<file path="src/rtl/led_share_arbiter.sv">
// led_share_arbiter: round-robin time-sliced sharing of one LED among four requesters
module led_share_arbiter #(
  parameter int HOLD_CYCLES = 25000000,
  parameter int GAP_CYCLES  = 2
) (
  input  logic       i_Clk,
  input  logic       i_Rst_L,
  input  logic [3:0] i_Req,
  input  logic [3:0] i_Data,
  output logic [3:0] o_Grant,
  output logic       o_LED,
  output logic       o_Busy
);
  localparam int CW = $clog2(HOLD_CYCLES + 1);
  localparam int GW = $clog2(GAP_CYCLES + 1);
  localparam logic [CW-1:0] CNT_MAX = CW'(HOLD_CYCLES - 1);
  localparam logic [GW-1:0] GAP_MAX = GW'(GAP_CYCLES - 1);
  typedef enum logic [1:0] {IDLE, GRANT, GAP} state_t;
  state_t        state, state_nxt;
  logic [CW-1:0] cnt, cnt_nxt;
  logic [GW-1:0] gap_cnt, gap_nxt;
  logic [1:0]    owner, owner_nxt, last, last_nxt, win;
  logic [3:0]    grant_nxt;
  logic          led_nxt, slice_end;
  assign o_Busy    = state != IDLE;
  assign slice_end = (cnt == CNT_MAX) && |(i_Req & ~o_Grant);
  // round-robin pick: scan from last+1 round to last, first requester found wins
  always_comb begin
    win = last;
    for (int k = 3; k >= 0; k--)
      if (i_Req[last + 2'(k + 1)]) win = last + 2'(k + 1);
  end
  // next-state and next-output logic; LED and grant are forced off outside GRANT
  always_comb begin
    state_nxt = state;
    cnt_nxt   = cnt;
    gap_nxt   = gap_cnt;
    owner_nxt = owner;
    last_nxt  = last;
    grant_nxt = o_Grant;
    led_nxt   = o_LED;
    case (state)
      IDLE: begin
        grant_nxt = 4'b0;
        led_nxt   = 1'b0;
        if (|i_Req) begin
          state_nxt = GRANT;
          owner_nxt = win;
          last_nxt  = win;
          grant_nxt = 4'b0001 << win;
          cnt_nxt   = '0;
        end
      end
      GRANT: begin
        if (!i_Req[owner] || slice_end) begin
          state_nxt = GAP;
          grant_nxt = 4'b0;
          led_nxt   = 1'b0;
          gap_nxt   = '0;
        end else begin
          led_nxt = i_Data[owner];
          cnt_nxt = (cnt == CNT_MAX) ? cnt : cnt + 1'b1;
        end
      end
      GAP: begin
        grant_nxt = 4'b0;
        led_nxt   = 1'b0;
        if (gap_cnt == GAP_MAX) state_nxt = IDLE;
        else gap_nxt = gap_cnt + 1'b1;
      end
      default: begin
        state_nxt = IDLE;
        grant_nxt = 4'b0;
        led_nxt   = 1'b0;
      end
    endcase
  end
  // state and datapath registers; reset gives requester 0 first priority
  always_ff @(posedge i_Clk or negedge i_Rst_L) begin
    if (!i_Rst_L) begin
      state   <= IDLE;
      cnt     <= '0;
      gap_cnt <= '0;
      owner   <= 2'd0;
      last    <= 2'd3;
      o_Grant <= 4'b0;
      o_LED   <= 1'b0;
    end else begin
      state   <= state_nxt;
      cnt     <= cnt_nxt;
      gap_cnt <= gap_nxt;
      owner   <= owner_nxt;
      last    <= last_nxt;
      o_Grant <= grant_nxt;
      o_LED   <= led_nxt;
    end
  end
endmodule
</file>
<file path="config.mk">
export PLATFORM = asap7
export DESIGN_NAME = led_share_arbiter
export DESIGN_NICKNAME = d
export VERILOG_FILES = /design/src/rtl/led_share_arbiter.sv
export SDC_FILE = /design/constraint.sdc
export NUM_CORES = 1
export LEC_CHECK = 0
export ABC_AREA = 1
export BUFFER_PORTS_ARGS = -buffer_cell BUFx2_ASAP7_75t_R
export CAP_MARGIN = 20
export CORE_ASPECT_RATIO = 1.5
export CORE_MARGIN = 3
export CORE_UTILIZATION = 55
export CORNER = TC
export DETAILED_ROUTE_END_ITERATION = 10
export PLACE_DENSITY = 0.81
export SYNTH_ARGS = -nofsm -noshare
export SYNTH_HDL_FRONTEND = slang
export SYNTH_SLANG_ARGS = --single-unit
</file>
<file path="constraint.sdc">
# times in ps, capacitances in fF
create_clock -name i_Clk -period 336 [get_ports i_Clk]
set_input_delay 33.6 -clock i_Clk [delete_from_list [all_inputs] [get_ports i_Clk]]
set_output_delay 33.6 -clock i_Clk [all_outputs]
set_load 5 [all_outputs]
</file>
==> results.md, run 1 <==
Routing:
- Dividing the detail-routed wire length by the instance count gives 1.61 microns.
- The via count normalized by instance count is 6.06.
- The detailed-route via count is 3065.
- The total wirelength of the detailed-routed design is 817 microns.
- The first routing iteration left 51 violations.
- Wire segments on M3 add up to 479 microns in the final route.
- The highest layer touched by signal routing is M5.
- Before antenna repair, the detailed router went through 3 iterations.
- The total routed wire length on the M2 layer is 242 microns.
- In this run the remaining antenna-violating nets after routing total 0.
- The detailed-routed wire length on M4 is a little under 70 microns.
- In the routed design, unresolved DRC markers number 0.

Setup path:
- The path type of the worst setup path is reg2reg.
- The worst-path cell with the longest stage delay is DFFASRHQNx1_ASAP7_75t_R.
- The cell family contributing the most delay on the critical path is compound AO/OA/AOI/OAI gates.
- Along the worst path, the maximum fanout reaches 15.
- The signal on the critical path passes through INVx2, NAND2x1, AO21x1, AOI21x1, OAI21x1, NAND2x2, BUFx6f, NAND2x1, AOI21x1.
- The critical path contains buffers and inverters numbering 2 combined.
- Data on the critical path arrives at its endpoint at 352 ps.
- The worst setup path startpoint is owner[0]$_DFFE_PN0P_.
- STA classifies the critical path startpoint as a flip-flop.
- The worst setup path is captured at a flip-flop.
- On the worst path, the slowest cell contributes a delay of about 85 ps.
- The critical register-to-register path startpoint is owner[0]$_DFFE_PN0P_.
- At the worst endpoint, the required time is 376 ps.

Logic synthesis:
- The total number of yosys warnings is 1.
- The area share of and/or/nand/nor cells after synthesis is 33.1%.
- Of the total synthesized cell area, the portion taken by XOR and XNOR cells is 2.87%.
- The area fraction in compound gates after synthesis is approximately a quarter.
- The synthesized instance count is 349.
- The register bit count reported by yosys is 38.
- The main combinational cell family by area after synthesis is simple AND/OR/NAND/NOR gates.
- In the synthesized netlist the async set-or-reset flop fraction comes to 100%.
- For this run, the leading register cell type out of synthesis is DFFASRHQNx1_ASAP7_75t_R.
- The arithmetic-cell share of the synthesized area counting full adders, half adders and majority gates is 0%.
- The mean instance size in the synthesized netlist is 0.131 sq um.
- The mapped cell area is 45.7 sq um.
- The post-synthesis cell type count is 34.
- Sequential cells were found to cover 31.5% of the synthesized design area.

CTS:
- The tree is rooted in a BUFx4_ASAP7_75t_R.
- The maximum count of clock buffers along a single path is 2.
- The H-tree was split into 2 levels.
- Buffers inserted during clock tree synthesis total 5.
- The TritonCTS sink count is 38.
- The clock latency on the worst-skew pair is 57 ps.
- The TritonCTS clock tree is built.
- After clock tree synthesis, the clock-pin slew on the worst setup and hold paths is 22 ps.
- The number of resized instances in the post-cts repair step is 0.

Global route:
- The wire length of the first global-routing pass is 1350 microns.
- The total track usage is 4.38%.
- The number of global-route vias before repair came to 2960.
- The maximum number of pins on one net before global-route repair is 27.
- The sum of overflow across all layers after global routing is 0.

Placement:
- After detailed placement, the total cell area comes to 51.0 sq um.
- OpenSTA, run right after detailed placement, puts the worst setup slack at ~5.3 ps.
- The number of buffers inserted by port buffering is 15.
- The congestion estimate from routability-driven global placement came to just under 0.6.
- Once detailed placement completed, the half-perimeter wirelength came to 670 microns.

Finish:
- The antenna diode count is 0.
- The area growth from synthesis to final layout is 15.9%.
- For this run, the post-layout net count is 435.
- With fillers left out, the area of the finished cells amounts to 53.0 sq um.
- Of the cells placed in the final design, the portion with a size suffix greater than 1 is between 20% and 30%.
- The number of filler cells placed in the layout is 437.

Floorplan:
- The starting utilization of the core area is 57.2%.
- The number of primary I/O pins is 16.
- The floorplan core area is 79.9 sq um.
- The die area is 231 sq um.
- The die is about 17 microns tall.
- The die span in x is 13.4 microns.
- Row generation in the floorplan step produced 40 rows.

STA:
- Between clock sinks in the finished design, the worst skew comes to roughly 4.1 ps.
- The count of pins over their slew limit is 0.
- The setup-violating endpoint count in the final report is 0.
- Setup repair after global routing left no endpoint under its margin.
- Adding up every negative setup slack in the final design gives 0 ps.
- The hold violation total from the final report is 0.
- The upper clock frequency limit is approximately 3.2 GHz.
- At the pin with the least slew margin, the transition time is 82.9 ps.
- The clock period minus worst slack is 313 ps.
- Setup slack closes at 23.4 ps.
- Headroom to the max-slew limit came out at 74.1%.
- In the finished design, the share of the clock period the worst path needs comes to 93.0%.

Power:
- The power density over the cells is 12700 nW/um^2.
- The overall power is 670 uW.
- Of the total power, combinational logic draws 63.6%.
- The analysis attributes to net switching a power of 344 uW.
- Net switching is between 50% and 60% of the power.
- Per report_power, the sequential group accounts for between 20% and 30% of the total.
- The peak ir drop on the vdd network is 3.98 mV.
- The internal power of the cells is 326 uW.
- For this design the static power due to leakage is around 38 nW.
- The clock network accounts for 14.5% of the total power.

Worst hold path:
- The worst hold path belongs to the class in2async.

Outcome:
- The flow ran to the end, and the final reports show no timing, DRC or antenna violations.

Flow run:
- The number of maximum-capacitance violations is 0.
-- flip-flops by register name (all words and copies together), names as in the netlist --
register,count
gap_cnt,2
state,2
o_LED,1
owner,2
cnt,25
last,2
o_Grant,4
-- power groups by stage --
| stage | Sequential, mW | Clock, mW | Combinational [mW] |
|---|---|---|---|
| after detailed placement | 0.150 | 0 | 0.392 |
| after global placement | 0.149 | 0 | 0.387 |
| after floorplan | 0.143 | 0 | 0.362 |
| after CTS | 0.147 | 0.0978 | 0.394 |
| after global routing | 0.149 | 0.102 | 0.446 |
| final | 0.147 | 0.0971 | 0.426 |
-- metal layers --
layer | vias to the layer above | global-route usage, %
M5 | 0 | 1.43
M6 | 0 | 0
M2 | 1699 | 7.38
M7 | - | 0
M4 | 23 | 1.70
M1 | 1228 | -
M3 | 115 | 10.4
-- cells in the final DEF, fill, tap and decap left out --
| cell type | n |
|---|---|
| NAND3x1_ASAP7_75t_R | 7 |
| OA211x2_ASAP7_75t_R | 1 |
| BUFx3_ASAP7_75t_R | 23 |
| AOI21x1_ASAP7_75t_R | 15 |
| BUFx10_ASAP7_75t_R | 2 |
| AND4x1_ASAP7_75t_R | 2 |
| XOR2x1_ASAP7_75t_R | 2 |
| INVx3_ASAP7_75t_R | 1 |
| NAND2x2_ASAP7_75t_R | 19 |
| BUFx2_ASAP7_75t_R | 19 |
| XOR2x2_ASAP7_75t_R | 5 |
| OAI21x1_ASAP7_75t_R | 45 |
| AO22x1_ASAP7_75t_R | 2 |
| NOR3x1_ASAP7_75t_R | 5 |
| OA21x2_ASAP7_75t_R | 13 |
| AND3x1_ASAP7_75t_R | 5 |
| DFFASRHQNx1_ASAP7_75t_R | 38 |
| AOI211x1_ASAP7_75t_R | 2 |
| AND2x4_ASAP7_75t_R | 1 |
| XNOR2x2_ASAP7_75t_R | 1 |
| BUFx8_ASAP7_75t_R | 1 |
| NAND2x1_ASAP7_75t_R | 45 |
| NOR2x2_ASAP7_75t_R | 10 |
| AND2x2_ASAP7_75t_R | 8 |
| INVx2_ASAP7_75t_R | 6 |
| AO21x1_ASAP7_75t_R | 16 |
| OAI22x1_ASAP7_75t_R | 4 |
| TIEHIx1_ASAP7_75t_R | 38 |
| AND4x2_ASAP7_75t_R | 1 |
| OR4x1_ASAP7_75t_R | 1 |
| BUFx4_ASAP7_75t_R | 5 |
| OR3x1_ASAP7_75t_R | 2 |
| INVx1_ASAP7_75t_R | 43 |
| BUFx6f_ASAP7_75t_R | 2 |
| NOR2x1_ASAP7_75t_R | 36 |
-- worst register-to-register path, delay by kind of cell, from the launching register on --
family	cells	stage delay [ps]
DFF	1	85
AOI/OAI and AO/OA	4	106
and+or+nand+nor	3	52
buffers and inverters	2	53
-- timing repair --
item | in CTS | in global routing
endpoints found under the setup margin | 0 | 6
setup buffers | 0 | 7
hold buffers | 3 | 0
endpoints found under the hold margin | 12 | 0
-- per-stage QoR --
stage                     utilization (%)  hold slack [ps]  instances
after floorplan                         -             6.93        386
after global placement               63.9             43.5        488
after detailed placement             63.9             43.7        488
after CTS                            65.4             1.57        499
after global routing                 66.3             1.61        506
final                                66.3             1.92        506
-- worst paths after layout --
kind / endpoint / depth (start not counted) / slack, ps
worst min register to register: gap_cnt[1]$_DFFE_PN0P_ / 1 / 57
worst min-delay path: last[1]$_DFFE_PN1P_ / 3 / 2
worst max register to register: cnt[12]$_DFFE_PN0P_ / 9 / 23
worst max-delay path: cnt[12]$_DFFE_PN0P_ / 9 / 23
max in group asynchronous: cnt[4]$_DFFE_PN0P_ / 4 / 269
min in group i_Clk: o_LED$_DFF_PN0_ / 3 / 22
-- cells in the mapped netlist (all sizes together), types with 4 or more instances --
cell / number / area, sq um
NAND3: 7 / 1.12
AOI21: 15 / 1.75
AO21: 16 / 1.40
AND3: 5 / 0.437
DFFASRHQN: 38 / 14.4
OA21: 13 / 1.33
NOR2: 46 / 4.61
OAI22: 4 / 0.583
XOR2: 7 / 1.15
BUF: 12 / 1.49
NAND2: 64 / 6.71
INV: 50 / 2.30
OAI21: 45 / 5.25
AND2: 9 / 0.846
NOR3: 5 / 0.802
-- cells by family after synthesis --
family                 count (synthesis)
AND/OR/NAND/NOR                      142
AO/OA/AOI/OAI                         98
buffers and inverters                 62
flip-flops                            38
XOR/XNOR                               8
other                                  1
-- layout make-up --
cell class	instances	area [sq um]	share of cell area [%]
Clock buffer	8	0.962	1.82
Timing Repair Buffer	44	3.82	7.21
Tap cell	80	2.33	4.41
Multi-Input combinational cell	248	27.5	51.9
Sequential cell	38	14.4	27.2
Inverter	50	2.30	4.35
Tie cell	38	1.66	3.14
(Power assumes the default switching activity.)
==> run 2, diff against run 1 <==
--- a/config.mk
+++ b/config.mk
@@ -7,13 +7,13 @@
 export LEC_CHECK = 0
 export ABC_AREA = 1
 export BUFFER_PORTS_ARGS = -buffer_cell BUFx2_ASAP7_75t_R
-export CAP_MARGIN = 20
+export CAP_MARGIN = 30
 export CORE_ASPECT_RATIO = 1.5
 export CORE_MARGIN = 3
 export CORE_UTILIZATION = 55
 export CORNER = TC
 export DETAILED_ROUTE_END_ITERATION = 10
-export PLACE_DENSITY = 0.81
+export PLACE_DENSITY = 0.72
 export SYNTH_ARGS = -nofsm -noshare
 export SYNTH_HDL_FRONTEND = slang
 export SYNTH_SLANG_ARGS = --single-unit
==> constraint.sdc (replaced) <==
# times in ps, capacitances in fF
create_clock -name i_Clk -period 325 [get_ports i_Clk]
set_input_delay 32.5 -clock i_Clk [delete_from_list [all_inputs] [get_ports i_Clk]]
set_output_delay 32.5 -clock i_Clk [all_outputs]
set_load 5 [all_outputs]
==> run 2 against run 1 <==
Compared with the run above: sequential share of layout area grew 0.43 points; count of clock-buffer cells in the layout unchanged; largest power group unchanged; maximum frequency increased by 3.7%; critical endpoint is now cnt[10]$_DFFE_PN0P_; setup slack about the same; highest routed layer unchanged; final area is 1.6% lower; hold slack gained 4.4 ps; global-route usage is 0.22 points higher.
==> results.md, run 2 (synthesized netlist as in run 1, its figures left out) <==
Routing:
- The M3 routed wirelength is 503 microns (+5.0%).
- The highest metal layer with signal wires is M5.
- The detailed-route via count came to 2993 (-2.3%).
- The total wirelength of the detailed-routed design is 836 microns (+2.3%).
- The count of TritonRoute iterations in the first routing pass came to 4 (+1).
- The number of nets with antenna violations after routing came to 0 (unchanged).
- The total routed wire length on the M2 layer came to 244 microns (+0.83%).
- The iteration-0 DRC count of the detailed router is 58 (+14%).
- The detailed-routed wire length on M4 is 65 microns (-5.8%).
- The routed wire length per instance is 1.68 microns (+4.0%).
- The via count normalized by instance count is 6.01 (-0.78%).
- The remaining routing DRC violations is 0 (unchanged).

Global route:
- The maximum number of pins on one net before global-route repair came to 39 (+44%).
- The number of global-route vias before repair came to 3047 (+2.9%).
- The wire length of the first global-routing pass is 1400 microns (+3.9%).
- The total track usage is 4.60% (+0.22 points).
- The sum of overflow across all layers after global routing is 0 (unchanged).

STA:
- The sum of negative setup slack came to 0 ps (unchanged).
- The hold violation total from the final report is 0 (unchanged).
- The count of pins over their slew limit is 0 (unchanged).
- The setup-violating endpoint count in the final report was 0 (unchanged).
- The worst-case clock skew is 3.75 ps (-0.355 ps).
- Setup repair after global routing left no endpoint under its margin.
- The upper clock frequency limit is 3.32 GHz (+3.7%).
- The clock period minus worst slack came to 302 ps (-11.0 ps).
- The worst slew slack as a fraction of its limit is 44.3% (-30 points).
- The worst hold margin is 6.34 ps (+4.42 ps).
- The period utilization was 92.8% (-0.24 points).
- The slew at the pin closest to its max-slew limit came to 178 ps (+95.3 ps).

Setup path:
- The path type of the worst setup path is reg2reg.
- The buffer and inverter count on the worst path is 1 (-1).
- The startpoint identified for the worst register-to-register timing path is owner[0]$_DFFE_PN0P_.
- The critical path goes through INVx2, NAND2x1, AO21x1, AOI21x1, OAI21x1, NAND2x2, NAND2x1, OAI21x1.
- The worst setup path is launched from a flip-flop.
- The capturing instance or port of the critical path is cnt[10]$_DFFE_PN0P_.
- The arrival time of data at the critical path endpoint is 340 ps (-13 ps).
- The register-to-register setup slack is 23 ps (about the same).
- The critical path endpoint category is a flip-flop.
- The highest net fanout along the worst path is 16 (+1).
- The endpoint required time on the critical path is 363 ps (-13 ps).
- The critical register-to-register path endpoint is cnt[10]$_DFFE_PN0P_.
- In this run the worst setup path begins at owner[0]$_DFFE_PN0P_.
- On the critical path the largest part of the delay comes from simple AND/OR/NAND/NOR gates.
- The logic depth of the worst path, buffers included is 8 (-1).
- The worst-path cell with the longest stage delay is DFFASRHQNx1_ASAP7_75t_R.
- The count of cells along the worst register-to-register path came to 8 (-1).
- The largest stage delay on the critical path is 85 ps (about the same).

Placement:
- The number of buffers inserted by port buffering is 15 (unchanged).
- The number of cells after detailed placement is 490 (+0.41%).
- The detailed placement HPWL is 672 microns (+0.25%).
- The final weighted congestion in routability-driven placement is 0.580 (+0.19%).

Worst hold path:
- The worst hold path belongs to the class in2async.

Finish:
- The area growth from synthesis to final layout is 14.0%.
- The antenna diode count was 0 (unchanged).
- The final standard cell utilization of the core is 65.2% (-1.0 points).
- cnt holds more flip-flops than any other register.
- The multi-input logic area is 27.5 sq um (unchanged).
- The number of flip-flops under the largest register name is 25 (unchanged).
- Leaving out fill and tap cells, the most frequent cells in the layout are 45 x NAND2x1_ASAP7_75t_R, 45 x OAI21x1_ASAP7_75t_R, 43 x INVx1_ASAP7_75t_R.
- The number of filler cells placed in the layout is 499 (+14%).
- The final-stage net count is 427 (-1.8%).
- The flip-flop and latch area came to 14.4 sq um (unchanged).
- In the final layout, the registers with the most flip-flops are cnt: 25 flops, o_Grant: 4 flops.
- The layout cell share with drive strength beyond 1 was 26.3% (-1.4 points).
- The number of standard cells in the final layout excluding fillers is 498 (-1.6%).

CTS:
- The number of resized instances in the post-cts repair step is 0 (unchanged).
- The CTS clock-pin slew for the worst setup and hold paths came to 23 ps (+2 ps).
- The clock latency on the worst-skew pair was 56 ps (about the same).
- The number of H-tree branching levels came to 2 (unchanged).
- The TritonCTS clock tree is built.
- The maximum count of clock buffers along a single path came to 2 (unchanged).
- The root buffer cell chosen for the clock tree is BUFx4_ASAP7_75t_R.
- The hold buffer count at CTS is 0 (-3).
- The post-CTS setup buffer count came to 0 (unchanged).
- The TritonCTS sink count is 38 (unchanged).
- The TritonCTS buffer count is 5 (unchanged).

Power:
- The power density over the cells is 12700 nW/um^2 (+0.32%).
- The static leakage came to 37.5 nW (-2.3%).
- The peak ir drop on the vdd network was 4.34 mV (+9.1%).
- The overall power was 662 uW (-1.3%).

Flow run:
- The number of maximum-capacitance violations is 0 (unchanged).

Floorplan:
- The number of primary I/O pins was 16 (unchanged).
- The die span in x is 13.4 microns (unchanged).
- The starting utilization of the core area is 57.2% (unchanged).
- The number of standard-cell rows in the floorplan is 40 (unchanged).
- The floorplan die height is 17.2 microns (unchanged).
- The floorplan core area came to 79.9 sq um (unchanged).
- The die area was 231 sq um (unchanged).

Outcome:
- The run finished with clean final reports.
-- run 2: cell types whose count changed in the layout (fill, tap and decap cells not counted), sizes merged --
cell | previous run | this run
BUF | 52 | 44
-- run 2: worst min-delay path by stage --
stage,from,end,slack [ps],cells after the start
global route,i_Rst_L,cnt[16]$_DFFE_PN0P_,6,1
detailed placement,gap_cnt[1]$_DFFE_PN0P_,gap_cnt[1]$_DFFE_PN0P_,57,1
floorplan,i_Rst_L,last[0]$_DFFE_PN1P_,6,0
CTS,i_Rst_L,cnt[16]$_DFFE_PN0P_,7,1
finish,i_Rst_L,cnt[16]$_DFFE_PN0P_,6,1
global placement,gap_cnt[1]$_DFFE_PN0P_,gap_cnt[1]$_DFFE_PN0P_,56,1
-- run 2: where the power goes --
part | switching [mW] | internal [mW] | total (mW)
Sequential | 0.0270 | 0.122 | 0.149
Clock | 0.0460 | 0.0539 | 0.0999
Combinational | 0.277 | 0.136 | 0.413
-- run 2: cell type report --
cell class	instances	share of cell area, %
Tie cell	38	3.19
Tap cell	80	4.48
Timing Repair Buffer	36	5.73
Clock buffer	8	1.85
Sequential cell	38	27.6
Multi-Input combinational cell	248	52.7
Inverter	50	4.42
-- run 2: stage by stage --
step / instance area, sq um / setup WS, ps
after floorplan: 47.3 / 30.9
after global placement: 51.2 / 25.4
after detailed placement: 51.2 / 20.6
after CTS: 52.1 / 23.1
after global routing: 52.1 / 6.28
final: 52.1 / 23.4
-- run 2: per-layer routing --
metal / GRT usage, % / up-vias
M1: - / 1211
M2: 7.24 / 1670
M3: 11.4 / 97
M4: 1.93 / 15
M5: 1.27 / 0
M6: 0 / 0
M7: 0 / -
==> run 3, diff against run 2 <==
--- a/config.mk
+++ b/config.mk
@@ -5,7 +5,6 @@
 export SDC_FILE = /design/constraint.sdc
 export NUM_CORES = 1
 export LEC_CHECK = 0
-export ABC_AREA = 1
 export BUFFER_PORTS_ARGS = -buffer_cell BUFx2_ASAP7_75t_R
 export CAP_MARGIN = 30
 export CORE_ASPECT_RATIO = 1.5
@@ -13,6 +12,7 @@
 export CORE_UTILIZATION = 55
 export CORNER = TC
 export DETAILED_ROUTE_END_ITERATION = 10
+export MAX_ROUTING_LAYER = M5
 export PLACE_DENSITY = 0.72
 export SYNTH_ARGS = -nofsm -noshare
 export SYNTH_HDL_FRONTEND = slang
==> run 3 against run 2 <==
Compared with the run above: die area fell by 20%; maximum frequency down 5.1%; critical path depth did not move; critical path type unchanged; largest cell class unchanged; highest routed layer unchanged.
==> results.md, run 3 <==
Logic synthesis:
- Of all cell types, the one taking the most synthesized area is DFFASRHQNx1_ASAP7_75t_R.
- After synthesis, the most frequently instantiated cells are 38 x DFFASRHQNx1_ASAP7_75t_R, 28 x INVx1_ASAP7_75t_R, 16 x OA211x2_ASAP7_75t_R.
- The area fraction in compound gates after synthesis is 23.3% (-0.85 points).
- Among all cell types in the netlist, the one instantiated most often is DFFASRHQNx1_ASAP7_75t_R.
- The area share of and/or/nand/nor cells after synthesis is 22.9% (-10 points).
- The synthesized-area fraction occupied by xor and xnor cells is 1.54% (-1.3 points).
- After synthesis, the largest family of logic cells by area is compound AO/OA/AOI/OAI gates.
- Ranked by total cell area, the synthesized netlist is headed by DFFASRHQNx1_ASAP7_75t_R 46%, OA211x2_ASAP7_75t_R 6.0%, OAI21x1_ASAP7_75t_R 5.2%.
- The post-synthesis cell type count is 30 (-12%).
- The mapped cell area came to 31.3 sq um (-32%).
- The total number of yosys warnings is 1 (unchanged).
- The mean instance size in the synthesized netlist is 0.143 sq um (+9.1%).
- The synthesized instance count is 219 (-37%).
- The register bit count reported by yosys is 38 (unchanged).
- The fraction of synthesized cell area taken by the top area cell type is 46.0% (+15 points).
- The arithmetic-cell share of the synthesized area counting full adders, half adders and majority gates was 0% (unchanged).
- The async set-reset flop share out of synthesis is 100% (unchanged).
- The register area share after synthesis is 46.0% (+15 points).
- The most used flip-flop cell after synthesis is DFFASRHQNx1_ASAP7_75t_R.

Floorplan:
- The die span in x is 12.2 microns (-9.6%).
- The die area came to 185 sq um (-20%).
- The starting utilization of the core area was 57.5% (+0.34 points).
- The floorplan die height is 15.2 microns (-11%).
- The floorplan core area is 54.4 sq um (-32%).
- The number of standard-cell rows in the floorplan is 33 (-18%).
- The number of primary I/O pins came to 16 (unchanged).

CTS:
- The CTS clock-pin slew for the worst setup and hold paths is 36 ps (+13 ps).
- The TritonCTS sink count is 38 (unchanged).
- The maximum count of clock buffers along a single path is 2 (unchanged).
- The clock latency on the worst-skew pair is 54 ps (-2 ps).
- The TritonCTS buffer count is 5 (unchanged).
- The TritonCTS clock tree is built.
- The number of H-tree branching levels is 2 (unchanged).
- The clock root buffer master is BUFx2_ASAP7_75t_R.
- The hold buffer count at CTS was 0 (unchanged).

Power:
- The switching share of total power is 44.3% (-8.6 points).
- The peak ir drop on the vdd network is 2.57 mV (-41%).
- The static leakage is 28.7 nW (-23%).
- The register share of total power is 30.2% (+7.7 points).
- The internal power of the cells was 274 uW (-12%).
- The part of the power in the clock network is 14.0% (-1.1 points).
- The net load switching power is 218 uW (-38%).
- The power density over the cells was 12700 nW/um^2 (about the same).
- The combinational group share of total power came to 55.8% (-6.6 points).

Global route:
- The total track usage is 5.68% (+1.1 points).
- The maximum number of pins on one net before global-route repair is 39 (unchanged).
- The wire length of the first global-routing pass was 1070 microns (-24%).
- The number of global-route vias before repair is 2271 (-25%).
- The sum of overflow across all layers after global routing is 0 (unchanged).

Placement:
- The number of cells after detailed placement is 355 (-28%).
- The number of buffers inserted by port buffering is 15 (unchanged).
- The detailed placement HPWL came to 501 microns (-25%).
- The final weighted congestion in routability-driven placement is 0.584 (+0.71%).

STA:
- The period utilization is 97.8% (+5.0 points).
- The slew at the pin closest to its max-slew limit is 172 ps (-6.32 ps).
- The setup-violating endpoint count in the final report is 0 (unchanged).
- The clock period minus worst slack is 318 ps (+16.1 ps).
- The sum of negative setup slack came to 0 ps (unchanged).
- Setup repair after global routing left no endpoint under its margin.
- The count of pins over their slew limit is 0 (unchanged).
- The worst slew slack as a fraction of its limit is 46.3% (+2.0 points).
- The upper clock frequency limit is 3.15 GHz (-5.1%).
- The worst-case clock skew is 6.42 ps (+2.67 ps).
- The hold violation total from the final report is 0 (unchanged).

Setup path:
- The arrival time of data at the critical path endpoint is 370 ps (+30 ps).
- Walking the worst path, the cells encountered are BUFx3, AND4x1, AND5x1, AND4x1, BUFx3, AO21x2, INVx1, OA211x2.
- STA classifies the critical path startpoint as a flip-flop.
- The highest net fanout along the worst path came to 8 (-8).
- Grouping stages by cell kind, the critical path spends the most delay in simple AND/OR/NAND/NOR gates.
- The path type of the worst setup path is reg2reg.
- The worst setup path startpoint is cnt[15]$_DFFE_PN0P_.
- The largest stage delay on the critical path came to 66 ps (-19 ps).
- The largest individual stage delay along the critical path comes from the cell DFFASRHQNx1_ASAP7_75t_R.
- The critical register-to-register path startpoint is cnt[15]$_DFFE_PN0P_.
- The buffer and inverter count on the worst path is 3 (+2).
- The critical path endpoint category is a flip-flop.
- The endpoint required time on the critical path came to 377 ps (+14 ps).

Worst hold path:
- The path class of the lowest-slack min-delay path is in2async.

Routing:
- The detailed-routed wire length on M4 is 64 microns (-1.5%).
- The iteration-0 DRC count of the detailed router is 65 (+12%).
- The count of TritonRoute iterations in the first routing pass is 3 (-1).
- The via count normalized by instance count is 6.38 (+6.2%).
- The total wirelength of the detailed-routed design was 651 microns (-22%).
- The M3 routed wirelength is 382 microns (-24%).
- The total routed wire length on the M2 layer was 195 microns (-20%).
- The number of nets with antenna violations after routing is 0 (unchanged).
- The routed wire length per instance is 1.76 microns (+5.1%).
- In this run the top signal layer used is M5.
- The detailed-route via count is 2356 (-21%).
- The remaining routing DRC violations was 0 (unchanged).

Finish:
- The antenna diode count is 0 (unchanged).
- The final-stage net count is 312 (-27%).
- The top cell types in the final layout, fill and taps aside, are 38 x DFFASRHQNx1_ASAP7_75t_R, 38 x TIEHIx1_ASAP7_75t_R, 31 x BUFx3_ASAP7_75t_R.
- The area growth from synthesis to final layout is 23.7%.
- The register with the most flip-flops is cnt.
- The number of standard cells in the final layout excluding fillers is 369 (-26%).
- The layout cell share with drive strength beyond 1 was 34.7% (+8.3 points).
- In the final layout, the registers with the most flip-flops are cnt: 25 flops, o_Grant: 4 flops.
- The number of flip-flops under the largest register name was 25 (unchanged).

Outcome:
- The flow ran to the end, and the final reports show no timing, DRC or antenna violations.

Flow run:
- The number of maximum-capacitance violations is 0 (unchanged).
-- run 3: worst paths after layout --
kind	to	cells past startpoint	slack (ps)
worst max-delay path	o_LED$_DFF_PN0_	8	7
worst min-delay path	cnt[3]$_DFFE_PN0P_	1	5
max in group asynchronous	last[0]$_DFFE_PN1P_	1	241
worst max register to register	o_LED$_DFF_PN0_	8	7
worst min register to register	o_Grant[3]$_DFFE_PN0P_	1	61
min in group i_Clk	o_LED$_DFF_PN0_	3	20
-- run 3: kinds of logic (layout without fill, tap and decap cells) --
family / count (synthesis) / after routing
other: 1 / 38
xor gates and xnor gates: 3 / 3
DFF: 38 / 38
AOI/OAI and AO/OA: 65 / 65
buffers and inverters: 36 / 83
and+or+nand+nor: 76 / 76
-- run 3: through the flow --
stage               setup slack [ps]  utilization (%)  cell area, sq um  hold slack (ps)  total power [mW]
finish                          7.28             71.2              38.7             5.03             0.492
global route                   0.848             71.2              38.7             7.20             0.510
CTS                             3.12             70.3              38.2             7.59             0.483
detailed placement              9.02             69.1              37.6             61.1             0.418
global placement                11.3             69.1              37.6             61.4             0.415
floorplan                     -0.935                -              32.9             5.83             0.359
-- run 3: timing repair --
action / CTS / global route
pin swaps: 3 / 4
gates resized for setup: 0 / 1
setup buffers: 1 / 5
endpoints found under the setup margin: 1 / 4
-- run 3: metal layers --
layer	track usage, %	vias to the layer above
M1	-	909
M3	10.5	102
M5	0.852	0
M7	-	-
M6	-	0
M4	2.13	8
M2	7.41	1337
-- run 3: final cells by class --
type	count	area (sq um)
clock inverter	1	0.0729
inverter	28	1.22
fill	319	15.7
tap	66	1.92
timing repair buffer	47	3.95
multi-input combinational	144	14.9
tie	38	1.66
clock buffer	7	0.510
sequential	38	14.4
-- run 3: power by group through the flow --
stage | sequential, mW | clock, mW | combinational (mW)
global route | 0.149 | 0.0720 | 0.288
CTS | 0.152 | 0.0683 | 0.263
global placement | 0.155 | 0 | 0.260
floorplan | 0.152 | 0 | 0.207
detailed placement | 0.155 | 0 | 0.262
finish | 0.148 | 0.0689 | 0.274
